**src/rtl/vip_axi4_sink_slave.sv**
```systemverilog
// AXI4 sink slave: accepts any write or read burst and answers with a fixed response code and fill data.
// Optional VIP_AXI4_SINK_SLAVE_STATS_EN adds wr_count/rd_count completion counters.
module vip_axi4_sink_slave #(
  parameter int unsigned ID_WIDTH_P   = 4,
  parameter int unsigned ADDR_WIDTH_P = 32,
  parameter int unsigned DATA_WIDTH_P = 32,
  parameter int unsigned USER_WIDTH_P = 1,
  parameter logic [1:0]  RESP_P       = 2'b11,
  parameter logic [DATA_WIDTH_P-1:0] FILL_P = '0
) (
  input  logic                      clk,
  input  logic                      rst,
  input  logic [ID_WIDTH_P-1:0]     awid,
  input  logic [ADDR_WIDTH_P-1:0]   awaddr,
  input  logic [7:0]                awlen,
  input  logic [2:0]                awsize,
  input  logic [1:0]                awburst,
  input  logic                      awlock,
  input  logic [3:0]                awcache,
  input  logic [2:0]                awprot,
  input  logic [3:0]                awqos,
  input  logic [3:0]                awregion,
  input  logic [USER_WIDTH_P-1:0]   awuser,
  input  logic                      awvalid,
  output logic                      awready,
  input  logic [DATA_WIDTH_P-1:0]   wdata,
  input  logic [DATA_WIDTH_P/8-1:0] wstrb,
  input  logic                      wlast,
  input  logic [USER_WIDTH_P-1:0]   wuser,
  input  logic                      wvalid,
  output logic                      wready,
  output logic [ID_WIDTH_P-1:0]     bid,
  output logic [1:0]                bresp,
  output logic [USER_WIDTH_P-1:0]   buser,
  output logic                      bvalid,
  input  logic                      bready,
  input  logic [ID_WIDTH_P-1:0]     arid,
  input  logic [ADDR_WIDTH_P-1:0]   araddr,
  input  logic [7:0]                arlen,
  input  logic [2:0]                arsize,
  input  logic [1:0]                arburst,
  input  logic                      arlock,
  input  logic [3:0]                arcache,
  input  logic [2:0]                arprot,
  input  logic [3:0]                arqos,
  input  logic [3:0]                arregion,
  input  logic [USER_WIDTH_P-1:0]   aruser,
  input  logic                      arvalid,
  output logic                      arready,
  output logic [ID_WIDTH_P-1:0]     rid,
  output logic [DATA_WIDTH_P-1:0]   rdata,
  output logic [1:0]                rresp,
  output logic                      rlast,
  output logic [USER_WIDTH_P-1:0]   ruser,
  output logic                      rvalid,
  input  logic                      rready,
  output logic                      err_wlast
`ifdef VIP_AXI4_SINK_SLAVE_STATS_EN
  ,
  output logic [31:0]               wr_count,
  output logic [31:0]               rd_count
`endif
);

  localparam int unsigned LEN_W = 8;

  localparam logic [1:0] W_IDLE = 2'd0;
  localparam logic [1:0] W_DATA = 2'd1;
  localparam logic [1:0] W_RESP = 2'd2;
  localparam logic [0:0] R_IDLE = 1'b0;
  localparam logic [0:0] R_DATA = 1'b1;

  logic [1:0]            w_state, w_state_nxt;
  logic [LEN_W-1:0]      w_cnt, w_cnt_nxt, w_len, w_len_nxt;
  logic [ID_WIDTH_P-1:0] w_id_nxt;
  logic                  err_nxt;

  logic [0:0]            r_state, r_state_nxt;
  logic [LEN_W-1:0]      r_cnt, r_cnt_nxt, r_len, r_len_nxt;
  logic [ID_WIDTH_P-1:0] r_id_nxt;
  logic                  rlast_nxt;

  // Payload fields the sink never looks at.
  logic unused_inputs;
  assign unused_inputs = ^{awaddr, awsize, awburst, awlock, awcache, awprot, awqos, awregion,
                           awuser, wdata, wstrb, wuser, araddr, arsize, arburst, arlock,
                           arcache, arprot, arqos, arregion, aruser};

  assign bresp = RESP_P;
  assign buser = '0;
  assign rresp = RESP_P;
  assign ruser = '0;
  assign rdata = FILL_P;

  // Write path next state: the final beat is decided by the beat count, wlast only feeds the error flag.
  always_comb begin
    w_state_nxt = w_state;
    w_cnt_nxt   = w_cnt;
    w_len_nxt   = w_len;
    w_id_nxt    = bid;
    err_nxt     = err_wlast;
    case (w_state)
      W_IDLE: begin
        if (awvalid && awready) begin
          w_state_nxt = W_DATA;
          w_id_nxt    = awid;
          w_len_nxt   = awlen;
          w_cnt_nxt   = '0;
        end
      end
      W_DATA: begin
        if (wvalid && wready) begin
          if (w_cnt == w_len) begin
            w_state_nxt = W_RESP;
            if (!wlast) err_nxt = 1'b1;
          end else begin
            w_cnt_nxt = w_cnt + LEN_W'(1);
            if (wlast) err_nxt = 1'b1;
          end
        end
      end
      W_RESP: begin
        if (bvalid && bready) w_state_nxt = W_IDLE;
      end
      default: w_state_nxt = W_IDLE;
    endcase
  end

  // Handshake outputs are registered copies of the next-state decode.
  always_ff @(posedge clk) begin
    if (rst) begin
      w_state   <= W_IDLE;
      w_cnt     <= '0;
      w_len     <= '0;
      bid       <= '0;
      err_wlast <= 1'b0;
      awready   <= 1'b0;
      wready    <= 1'b0;
      bvalid    <= 1'b0;
    end else begin
      w_state   <= w_state_nxt;
      w_cnt     <= w_cnt_nxt;
      w_len     <= w_len_nxt;
      bid       <= w_id_nxt;
      err_wlast <= err_nxt;
      awready   <= (w_state_nxt == W_IDLE);
      wready    <= (w_state_nxt == W_DATA);
      bvalid    <= (w_state_nxt == W_RESP);
    end
  end

  // Read path next state; rlast is precomputed for the beat about to be presented.
  always_comb begin
    r_state_nxt = r_state;
    r_cnt_nxt   = r_cnt;
    r_len_nxt   = r_len;
    r_id_nxt    = rid;
    rlast_nxt   = rlast;
    case (r_state)
      R_IDLE: begin
        if (arvalid && arready) begin
          r_state_nxt = R_DATA;
          r_id_nxt    = arid;
          r_len_nxt   = arlen;
          r_cnt_nxt   = '0;
          rlast_nxt   = (arlen == LEN_W'(0));
        end
      end
      R_DATA: begin
        if (rvalid && rready) begin
          if (r_cnt == r_len) begin
            r_state_nxt = R_IDLE;
            rlast_nxt   = 1'b0;
          end else begin
            r_cnt_nxt = r_cnt + LEN_W'(1);
            rlast_nxt = ((r_cnt + LEN_W'(1)) == r_len);
          end
        end
      end
      default: r_state_nxt = R_IDLE;
    endcase
  end

  always_ff @(posedge clk) begin
    if (rst) begin
      r_state <= R_IDLE;
      r_cnt   <= '0;
      r_len   <= '0;
      rid     <= '0;
      rlast   <= 1'b0;
      arready <= 1'b0;
      rvalid  <= 1'b0;
    end else begin
      r_state <= r_state_nxt;
      r_cnt   <= r_cnt_nxt;
      r_len   <= r_len_nxt;
      rid     <= r_id_nxt;
      rlast   <= rlast_nxt;
      arready <= (r_state_nxt == R_IDLE);
      rvalid  <= (r_state_nxt == R_DATA);
    end
  end

`ifdef VIP_AXI4_SINK_SLAVE_STATS_EN
  // Completed-transaction counters, free-running modulo 2^32.
  always_ff @(posedge clk) begin
    if (rst) begin
      wr_count <= '0;
      rd_count <= '0;
    end else begin
      if (bvalid && bready)          wr_count <= wr_count + 32'd1;
      if (rvalid && rready && rlast) rd_count <= rd_count + 32'd1;
    end
  end
`endif

endmodule
```
**config.mk**
```make
export PLATFORM = ihp-sg13g2
export DESIGN_NAME = vip_axi4_sink_slave
export DESIGN_NICKNAME = d
export VERILOG_FILES = /design/src/rtl/vip_axi4_sink_slave.sv
export SDC_FILE = /design/constraint.sdc
export NUM_CORES = 1
export LEC_CHECK = 0
export BUFFER_PORTS_ARGS = -buffer_cell sg13g2_buf_4
export CAP_MARGIN = 20
export CORE_MARGIN = 24
export CORE_UTILIZATION = 40
export CTS_CLUSTER_SIZE = 4
export DETAILED_ROUTE_END_ITERATION = 8
export PLACE_DENSITY_LB_ADDON = 0.15
export SYNTH_ARGS = -nofsm -noshare
export SYNTH_HDL_FRONTEND = slang
export SYNTH_SLANG_ARGS = --single-unit
```
**constraint.sdc**
```tcl
create_clock -name clk -period 1.7 [get_ports clk]
set_input_delay 0.425 -clock clk [delete_from_list [all_inputs] [get_ports clk]]
set_output_delay 0.425 -clock clk [all_outputs]
set_load 0.01 [all_outputs]
```
Yosys cells after proc, flatten, opt, wreduce, memory -nomap -nowiden:

Cells that the tools add are included.

* bitwise operators: 2
* equal/unequal tests: 14
* reduce and logical (&&, ||, !) cells: 16
* multiplexer cells: 24
* $add $sub $neg: 2

Operators with widths (count)
* two-way mux 8 bit: 6
* one-hot mux 8 bit (2 select lines): 2
* == test 8 bit: 3
* adder 8 x 1 -> 8 bit (second input constant): 2
* inequality test 2 bit (second input constant): 6
* two-way mux 1 bit: 9
* zero test 8 bit: 1
* two-way mux 2 bit: 4
* AND reduction 4 bit: 2
* one-hot mux 2 bit (3 select lines): 1
* AND reduction 2 bit: 3
* logical AND 1 bit: 5
* == test 2 x 1 -> 1 bit (second input constant): 2
* == test 2 bit (second input constant): 2
* zero test 2 bit: 2
* one-hot mux 1 bit (2 select lines): 2
* nonzero test 2 bit: 2
* AND reduction 3 bit: 1
* inequality test 2 x 1 -> 1 bit (second input constant): 1
* inverter 1 bit: 2

* register bits after elaboration: 49

Depth between registers and ports, before layout:

Gate-level depths: netlist of the first run.

* word-level depth: 5
* gate-level depth with buffers: 7
* mapped depth without buffers: 5

Worst setup path after synthesis of the first run:

OpenSTA, ideal clock, no wires.

* path kind: input to register
* start: input arvalid
* end: register rlast
* path slack: 0.559 ns
* arrival time: 1.015 ns
* stages: 6
* required time: 1.574 ns
* path buffers: 1
* cell sequence: nand3b_1 > buf_1 > a21oi_1 > nand3_1 > or3_1 > o21ai_1

* cells in the longest elaborated chain, start to end: 3

RTL lines
* from (decl): line 48 `input logic arvalid,`
* logical AND 1 bit: line 161 `if (arvalid && arready) begin`
* inequality test 2 bit (no source line)
* AND reduction 2 bit (no source line)
* to (signal assigned): line 198 `rlast <= rlast_nxt;`
* to (decl): line 53 `output logic rlast,`

Every way passes these cells.
A chain may end at the register's enable or synchronous reset.

Worst setup path after layout of the first run:

* start: register r_cnt[2]
* end: register rlast

* cells in the longest elaborated chain, start to end: 5
* elaborated cells on any way between the ends: 6
* those cells by class: add/sub: 1; eq/ne: 2; mux: 3

RTL lines
* from (decl): line 79 `logic [LEN_W-1:0] r_cnt, r_cnt_nxt, r_len, r_len_nxt;`
* from (signal assigned): line 195 `r_cnt <= r_cnt_nxt;`
* adder 8 x 1 -> 8 bit: line 176 `rlast_nxt = ((r_cnt + LEN_W'(1)) == r_len);`
* == test 8 bit: line 176
* two-way mux 1 bit (*): line 171 `if (r_cnt == r_len) begin`
* two-way mux 1 bit (*): line 170 `if (rvalid && rready) begin`
* one-hot mux 1 bit (2 select lines) (*): line 159 `case (r_state)`

Every way passes the cells marked *; elsewhere a longest branch is shown, timed or not. The select of a mux whose other input is x is not followed.

==> flow_summary_export.csv, run 1 <==
group,metric,value,unit
layout,layout-area-overhead-vs-synth,21.0,%
floorplanning,initial_core_utilization,41.5,%
synthesis,synth.top_cells.by_area,"dfrbpq_1 45%, nand2_1 9.4%, a21oi_1 8.1%",
routing,dr_total_vias,2279,
place,place_congestion,0.532,
clock_tree,hold_buffers,0,
global_route,grt_antenna_before_repair,0,
synthesis,synth_cells,354,
critical_path,critical_path.reg2reg.startpoint,"r_cnt[2]$_SDFFE_PP0P_",
routing,wl_per_instance,22.1,um
floorplanning,die_area,26100,sq um
layout,post_route_cells_drive_above_1_share,14.0,%
synthesis,ys_warn_count,1,
routing,first_iter_violations,90,
clock_tree,htreeDepth,3,
sta,timing.setup.tns,0,ps
clock_tree,cts-resized-gates,0,
sta,grt_setup_unrepaired,"false",
sta,timing.final.setup_violations,0,
sta,timing.hold.ws,291,ps
critical_path,worstPathMaxFanout,8,
clock_tree,clock_input_transition_at_the_sequential_cells_of_the_worst_setup_and_hold_paths,50,ps
synthesis,ys_seq_area_share,44.7,%
clock_tree,postCtsSetupBuffers,0,
routing,drt.antenna.violating_nets,0,
sta,max_slew.worst_pin.slew,185,ps
synthesis,yosys.cell_count.top_type,"nand2_1",
clock_tree,clk_latency_worst_skew_pair,230,ps
job,max_cap_violations,0,
routing,drt-vias-per-instance,4.98,
routing,detailed_route_wire_length,10100,um
routing,dr_drc_count,0,
place,port_buffers,46,
floorplanning,die_w,162,um
place,place.detailed.instances,448,
floorplanning,fp.dieH,162,um
floorplanning,placeableCoreArea,12400,sq um
critical_path,setup.worst_path.start_class,"flop",
synthesis,synth_cell_type_count,34,
critical_path,crit_required,1790,ps
pwr,max-vdd-ir-drop,4.47,mV
global_route,grt_start_max_net_pins,9,
synthesis,dominant_register_cell_in_the_synthesized_netlist,"dfrbpq_1",
critical_path,critical_path_class,"flop to flop",
pwr,leakagePower,405,nW
floorplanning,tapCellCount,0,
layout,postLayoutCoreUtil,50.3,%
clock_tree,numCtsBuffers,9,
layout,stdcell_count,458,
layout,stdcell_area,6240,sq um
sta,final.setup_skew,8.65,ps
global_route,grt_remaining_overflow,0,
clock_tree,clockRootBuffer,"buf_4",
synthesis,post_synth_instance_area,5160,sq um
sta,slew_headroom,92.6,%
synthesis,synth.largest_area_cell,"dfrbpq_1",
hold_path,whs_path_depth,2,
critical_path,worst-r2r-cell-count,6,
sta,final_period_minus_worst_setup_slack,1270,ps
critical_path,regToRegSetupSlack,430,ps
run_status,outcome,"finished, final reports clean",
global_route,number_of_global_route_vias_before_repair,2490,
layout,antenna_cells_inserted,0,
place,dpl-instance-area,6110,sq um
critical_path,terminus_of_the_critical_flop_to_flop_path,"rlast$_SDFFE_PP0P_",
global_route,grt_pass1_wl,15900,um
synthesis,synth.top_cell.area_share,44.7,%
floorplanning,io_pins,230,
sta,finalCritPeriodShare,74.9,%
clock_tree,cts.sink_count,47,
hold_path,hold_path_end,"err_wlast$_SDFFE_PP0P_",
layout,final_nets,636,
pwr,power.density_cell_area,368,nW/um^2
synthesis,post_synth.cell_area_avg,14.6,sq um
synthesis,register_bit_count_reported_by_yosys,47,
clock_tree,clock_path_buffers,2,
hold_path,worstHoldStart,"err_wlast$_SDFFE_PP0P_",
sta,fanout_violations,0,
critical_path,worst_setup_path_end_kind,"flop",
global_route,grt.total_usage,5.36,%
sta,maxClockFrequency,785,MHz
routing,first_pass_iters,4,
critical_path,cp.arrival,1370,ps
floorplanning,rows,29,
synthesis,synth_commonest_cells,"67 x nand2_1, 49 x buf_1, 47 x dfrbpq_1, 46 x a21oi_1, 17 x inv_1",
clock_tree,tritoncts,"built",
hold_path,worstHoldPathType,"flop to flop",
sta,report.final.hold_viol_count,0,
sta,finalMaxSlewViolations,0,
place,post-dp-hpwl,8290,um
[power by group]
group	switching, mW	internal (mW)	total [mW]
sequential	0.0254	1.55	1.58
clock	0.249	0.197	0.446
combinational	0.151	0.122	0.273
total	0.425	1.87	2.30
[layout make-up]
class                           instances  area, sq um
Multi-Input combinational cell        234         2290
Inverter                               17         92.5
Tie cell                               85          617
Fill cell                             762         6180
Clock inverter                          1         5.44
Clock buffer                            9          131
Timing Repair Buffer                   65          806
Sequential cell                        47         2300
[cell usage in the layout, fill, tap and decap left out, types with 3 or more instances in the layout]
master    count
nor2_1        7
and2_1       13
nor4_2        3
nand3b_1      4
and4_1        3
nand2_1      67
nor3_1        4
o21ai_1       5
tielo        34
buf_4        55
nand4_1       7
a21oi_1      46
a21oi_2       4
tiehi        51
a21o_1        6
a22oi_1       3
nand2b_1     14
nand3_1      12
buf_1        19
xor2_1       13
xnor2_1       8
dfrbpq_1     47
inv_1        18
[metal layers]
layer   up-vias  wire [um]  track usage, %
Metal1     1295          -               -
Metal2      966       5010            12.3
Metal3       18       5040            9.44
Metal4        0         66               0
Metal5        -          0               0
[worst max-delay path, stage by stage (launching register included)]
cell      delay (ps)
dfrbpq_1         270
and4_1           270
buf_1            160
xnor2_1          110
nand3_1           90
a21o_1           130
o21ai_1          100
[state kept, by name, indices dropped and copies added, names as in the netlist]
signal	count
bvalid	1
arready	1
w_state	1
rlast	1
r_state	1
rid	4
w_len	8
r_len	8
w_cnt	8
r_cnt	8
err_wlast	1
bid	4
awready	1
[worst max path at each step]
stage | startpoint | endpoint | slack [ps] | cells past startpoint
floorplan | arvalid | rlast$_SDFFE_PP0P_ | 560 | 6
global placement | arvalid | r_len[5]$_SDFFE_PP0P_ | 380 | 7
finish | r_cnt[2]$_SDFFE_PP0P_ | rlast$_SDFFE_PP0P_ | 430 | 6
global route | r_cnt[2]$_SDFFE_PP0P_ | rlast$_SDFFE_PP0P_ | 320 | 6
CTS | r_cnt[2]$_SDFFE_PP0P_ | rlast$_SDFFE_PP0P_ | 430 | 6
detailed placement | arvalid | r_len[7]$_SDFFE_PP0P_ | 380 | 7
[kinds of logic (layout without fill, tap and decap cells)]
kind of cell | count (synthesis) | count (layout) | synth area share, %
DFF | 47 | 47 | 44.7
buffers and inverters | 71 | 92 | 10.7
AOI/OAI and AO/OA | 66 | 66 | 12.8
and+or+nand+nor | 145 | 145 | 25.0
other | 2 | 85 | 0.281
muxes | 2 | 2 | 0.704
xor gates and xnor gates | 21 | 21 | 5.91
[stage by stage]
stage          power [mW]  setup slack [ps]
5_1_grt              2.39               323
3_5_place_dp         1.87               381
3_3_place_gp         1.87               384
4_1_cts              2.31               435
6_report             2.30               426
2_1_floorplan        1.77               559
No activity file was read; power rests on OpenSTA's default activity.
==> run 2: changes to the inputs <==
- CORE_UTILIZATION: 40 -> 39
- clock period: 1.7 -> 1.1 ns (I/O delays scaled with it)
==> flow_summary_export.csv, run 2 (same netlist as run 1, synthesis figures left out) <==
group,metric,value,unit
run_status,outcome,"finished, final reports clean",
sta,final_period_minus_worst_setup_slack,1060,ps
sta,report.final.hold_viol_count,0,
global_route,grt_pass1_wl,16900,um
routing,first_iter_violations,115,
layout,layout-area-overhead-vs-synth,27.9,%
global_route,grt_remaining_overflow,0,
place,dpl-instance-area,6330,sq um
layout,antenna_cells_inserted,0,
critical_path,worst_setup_path_end_kind,"flop",
sta,timing.hold.ws,210,ps
sta,maxClockFrequency,941,MHz
clock_tree,numCtsBuffers,9,
global_route,number_of_global_route_vias_before_repair,2669,
layout,multi_input_comb_area,2310,sq um
clock_tree,clockRootBuffer,"buf_4",
sta,finalCritPeriodShare,96.6,%
layout,postLayoutCoreUtil,52.4,%
global_route,grt_start_max_net_pins,9,
place,place_congestion,0.543,
floorplanning,placeableCoreArea,12600,sq um
routing,wl_per_instance,21.9,um
layout,final_nets,671,
critical_path,worstPathMaxFanout,5,
sta,timing.final.setup_violations,0,
sta,slew_headroom,92.9,%
sta,finalMaxSlewViolations,0,
layout,most_frequent_standard_cell_in_the_layout_excluding_fill_and_tap_cells,"nand2_1",
routing,dr_drc_count,0,
clock_tree,clock_path_buffers,2,
sta,final.setup_skew,5.99,ps
layout,stdcell_area,6600,sq um
pwr,power.density_cell_area,544,nW/um^2
global_route,grt_antenna_before_repair,0,
pwr,fin_total_pwr,3.59,mW
clock_tree,clk_latency_worst_skew_pair,230,ps
floorplanning,rows,29,
sta,max_slew.worst_pin.slew,177,ps
floorplanning,initial_core_utilization,41.0,%
routing,drt-vias-per-instance,5.03,
floorplanning,die_w,163,um
place,port_buffers,46,
clock_tree,clock_input_transition_at_the_sequential_cells_of_the_worst_setup_and_hold_paths,50,ps
clock_tree,cts.sink_count,47,
floorplanning,io_pins,230,
critical_path,critical_path_class,"flop to flop",
routing,drt.antenna.violating_nets,0,
layout,ff_latch_area,2330,sq um
critical_path,cp.arrival,1170,ps
place,post-dp-hpwl,8940,um
clock_tree,tritoncts,"built",
floorplanning,die_area,26600,sq um
sta,grt_setup_unrepaired,"true",
sta,fanout_violations,0,
floorplanning,tapCellCount,0,
layout,n_fill_cell,795,
clock_tree,htreeDepth,3,
routing,dr_total_vias,2479,
routing,detailed_route_wire_length,10800,um
hold_path,worstHoldPathType,"input pin to flop",
pwr,max-vdd-ir-drop,5.74,mV
critical_path,crit_required,1210,ps
routing,first_pass_iters,4,
critical_path,setup.worst_path.start_class,"flop",
floorplanning,fp.dieH,163,um
pwr,leakagePower,390,nW
layout,final_cell_mix,"67 x nand2_1, 59 x buf_4, 51 x tiehi",
global_route,grt.total_usage,5.71,%
layout,post_route_cells_drive_above_1_share,18.9,%
job,max_cap_violations,0,
==> run 2: cell count changes in the layout (fill, tap and decap cells not counted), sizes merged <==
cell / previous run / this run
buf: 74 / 109
==> run 2: path summary, 6_finish.rpt <==
kind / from / endpoint / slack [ps] / cells past startpoint
max reg2reg: r_cnt[4]$_SDFFE_PP0P_ / r_cnt[3]$_SDFFE_PP0P_ / 40 / 6
max: r_cnt[4]$_SDFFE_PP0P_ / r_cnt[3]$_SDFFE_PP0P_ / 40 / 6
min reg2reg: err_wlast$_SDFFE_PP0P_ / err_wlast$_SDFFE_PP0P_ / 290 / 2
min: awlen[5] / w_len[5]$_SDFFE_PP0P_ / 210 / 3
==> run 2: layout make-up <==
| cell class | instances | share of cell area [%] |
|---|---|---|
| Inverter | 17 | 1.40 |
| Multi-Input combinational cell | 234 | 35.0 |
| Tie cell | 85 | 9.35 |
| Timing Repair Buffer | 100 | 16.9 |
| Sequential cell | 47 | 35.3 |
| Clock buffer | 9 | 1.98 |
| Clock inverter | 1 | 0.0825 |
==> run 2: power breakdown <==
group	total [mW]	switching (mW)	internal (mW)
combinational	0.470	0.252	0.219
sequential	2.44	0.0348	2.40
clock	0.680	0.375	0.304
==> run 2: metrics by stage <==
stage / cells / TNS, ps / setup slack, ps
2_1_floorplan: 437 / 0 / 74.3
3_3_place_gp: 473 / -43.5 / -43.5
3_5_place_dp: 473 / -17.9 / -17.9
4_1_cts: 483 / 0 / 3.91
5_1_grt: 493 / -171 / -41.9
6_report: 493 / 0 / 37.2
==> run 2: worst max-delay path, stage by stage, from the launching register on <==
cell      delay, ps
dfrbpq_2        210
xor2_1          110
nor4_2          190
a21oi_2         140
buf_2           120
a21o_1          120
a21oi_1          60
==> run 2: metal layers <==
layer / global-route usage (%) / wire, um
Metal5: 0 / 14
Metal4: 0.171 / 245
Metal3: 9.86 / 5150
Metal2: 13.2 / 5390
==> run 2: what timing repair did <==
item                                    4_1_cts  5_1_grt
pin swaps                                     1       16
endpoints found under the setup margin        1       17
hold buffers                                  0        0
setup buffers                                 0       10
gates resized for setup                       1       21
==> run 3: changes to the inputs <==
- MAX_ROUTING_LAYER: unset -> Metal4
==> flow_summary_export.csv, run 3 (same netlist as run 1, synthesis figures left out) <==
group,metric,value,unit
run_status,outcome,"finished, final reports clean",
sta,timing.hold.ws,211,ps
critical_path,cp_endpoint,"r_cnt[3]$_SDFFE_PP0P_",
layout,stdcell_count,493,
global_route,grt_antenna_before_repair,0,
critical_path,regToRegSetupSlack,40,ps
sta,final.setup_skew,5.81,ps
layout,post_route_cells_drive_above_1_share,18.9,%
critical_path,crit_required,1210,ps
global_route,grt_remaining_overflow,0,
routing,detailed_route_wire_length,10800,um
floorplanning,initial_core_utilization,41.0,%
critical_path,cp.arrival,1170,ps
critical_path,cpPeakStageDelay,210,ps
layout,final_nets,671,
critical_path,setup.worst_path.start_class,"flop",
critical_path,critical_path.reg2reg.startpoint,"r_cnt[4]$_SDFFE_PP0P_",
sta,grt_setup_unrepaired,"true",
critical_path,path_cells,"xor2_1, nor4_2, a21oi_2, buf_2, a21o_1, a21oi_1",
sta,fanout_violations,0,
critical_path,cp.buffers_inverters,1,
critical_path,worst_setup_path_end_kind,"flop",
global_route,grt_start_max_net_pins,9,
clock_tree,cts.sink_count,47,
floorplanning,tapCellCount,0,
hold_path,worstHoldPathType,"input pin to flop",
floorplanning,rows,29,
clock_tree,clock_input_transition_at_the_sequential_cells_of_the_worst_setup_and_hold_paths,50,ps
critical_path,cpLargestDelayFamily,"compound AO/OA/AOI/OAI gates",
floorplanning,die_w,163,um
routing,dr_total_vias,2453,
clock_tree,numCtsBuffers,9,
sta,timing.setup.tns,0,ps
floorplanning,io_pins,230,
sta,timing.final.setup_violations,0,
pwr,fin_total_pwr,3.59,mW
sta,slew_headroom,92.9,%
critical_path,cp_slowest_cell,"dfrbpq_2",
pwr,power.density_cell_area,544,nW/um^2
routing,drt-vias-per-instance,4.98,
place,place.detailed.instances,473,
floorplanning,die_area,26600,sq um
clock_tree,hold_buffers,0,
routing,dr_drc_count,0,
critical_path,worstPathMaxFanout,5,
critical_path,terminus_of_the_critical_flop_to_flop_path,"r_cnt[3]$_SDFFE_PP0P_",
critical_path,crit_cells,6,
pwr,leakagePower,390,nW
sta,final_period_minus_worst_setup_slack,1060,ps
layout,antenna_cells_inserted,0,
sta,report.final.hold_viol_count,0,
place,port_buffers,46,
critical_path,critical_path_class,"flop to flop",
place,post-dp-hpwl,8940,um
layout,most_frequent_standard_cell_in_the_layout_excluding_fill_and_tap_cells,"nand2_1",
global_route,grt_pass1_wl,17000,um
routing,wl_per_instance,21.8,um
routing,first_pass_iters,4,
routing,drt.antenna.violating_nets,0,
sta,finalMaxSlewViolations,0,
job,max_cap_violations,0,
layout,final_cell_mix,"67 x nand2_1, 59 x buf_4, 51 x tiehi",
clock_tree,clock_path_buffers,2,
place,place_congestion,0.675,
pwr,max-vdd-ir-drop,5.61,mV
clock_tree,htreeDepth,3,
sta,finalCritPeriodShare,96.4,%
critical_path,first_element_of_the_critical_path,"r_cnt[4]$_SDFFE_PP0P_",
sta,maxClockFrequency,943,MHz
critical_path,worst-r2r-cell-count,6,
clock_tree,tritoncts,"built",
floorplanning,placeableCoreArea,12600,sq um
clock_tree,clockRootBuffer,"buf_4",
clock_tree,clk_latency_worst_skew_pair,230,ps
routing,first_iter_violations,110,
global_route,number_of_global_route_vias_before_repair,2682,
global_route,grt.total_usage,7.94,%
sta,max_slew.worst_pin.slew,177,ps
floorplanning,fp.dieH,163,um
layout,layout-area-overhead-vs-synth,27.9,%
run 3: area by class of cell:
class | instances | area [sq um]
Multi-Input combinational cell | 234 | 2310
Clock inverter | 1 | 5.44
Clock buffer | 9 | 131
Fill cell | 795 | 5980
Tie cell | 85 | 617
Inverter | 17 | 92.5
Timing Repair Buffer | 100 | 1110
Sequential cell | 47 | 2330
run 3: worst register-to-register path, delay by kind of cell, from the launching register on:
| kind | cells | stage delay, ps |
|---|---|---|
| buffers and inverters | 1 | 120 |
| flip-flops | 1 | 210 |
| AND/OR/NAND/NOR | 1 | 190 |
| XOR/XNOR | 1 | 110 |
| AO/OA/AOI/OAI | 3 | 320 |
run 3: worst min path at each step:
stage                                start                      to  slack (ps)  cells after the start
floorplan            w_len[2]$_SDFFE_PP0P_   w_len[2]$_SDFFE_PP0P_         290                      2
global placement    err_wlast$_SDFFE_PP0P_  err_wlast$_SDFFE_PP0P_         280                      2
detailed placement  err_wlast$_SDFFE_PP0P_  err_wlast$_SDFFE_PP0P_         280                      2
CTS                               awlen[5]   w_len[5]$_SDFFE_PP0P_         200                      3
global route                       arid[3]     rid[3]$_SDFFE_PP0P_         180                      3
finish                            awlen[5]   w_len[5]$_SDFFE_PP0P_         210                      3
run 3: per-layer routing:
metal   GRT usage, %  up-vias  routed length [um]
Metal1             -     1370                   -
Metal4         0.171        0                 181
Metal5             -        -                   0
Metal3          9.84       27                5130
Metal2          13.3     1056                5440
run 3: timing repair:
| action | CTS | global route |
|---|---|---|
| endpoints found under the setup margin | 1 | 17 |
| resized for setup | 1 | 21 |
| setup buffers | 0 | 10 |
| pin swaps | 1 | 15 |
run 3: metrics by stage:
stage | utilization [%] | cell area, sq um | setup slack, ps
final | 52.4 | 6600 | 39.2
after detailed placement | 50.3 | 6330 | -17.9
after floorplan | - | 5760 | 74.3
after CTS | 51.4 | 6470 | 3.91
after global routing | 52.4 | 6600 | -41.9
after global placement | 50.3 | 6330 | -43.5
run 3: report_power, final:
part | switching (mW) | internal, mW
Sequential | 0.0347 | 2.40
Clock | 0.373 | 0.304
Combinational | 0.250 | 0.219
Total | 0.658 | 2.93
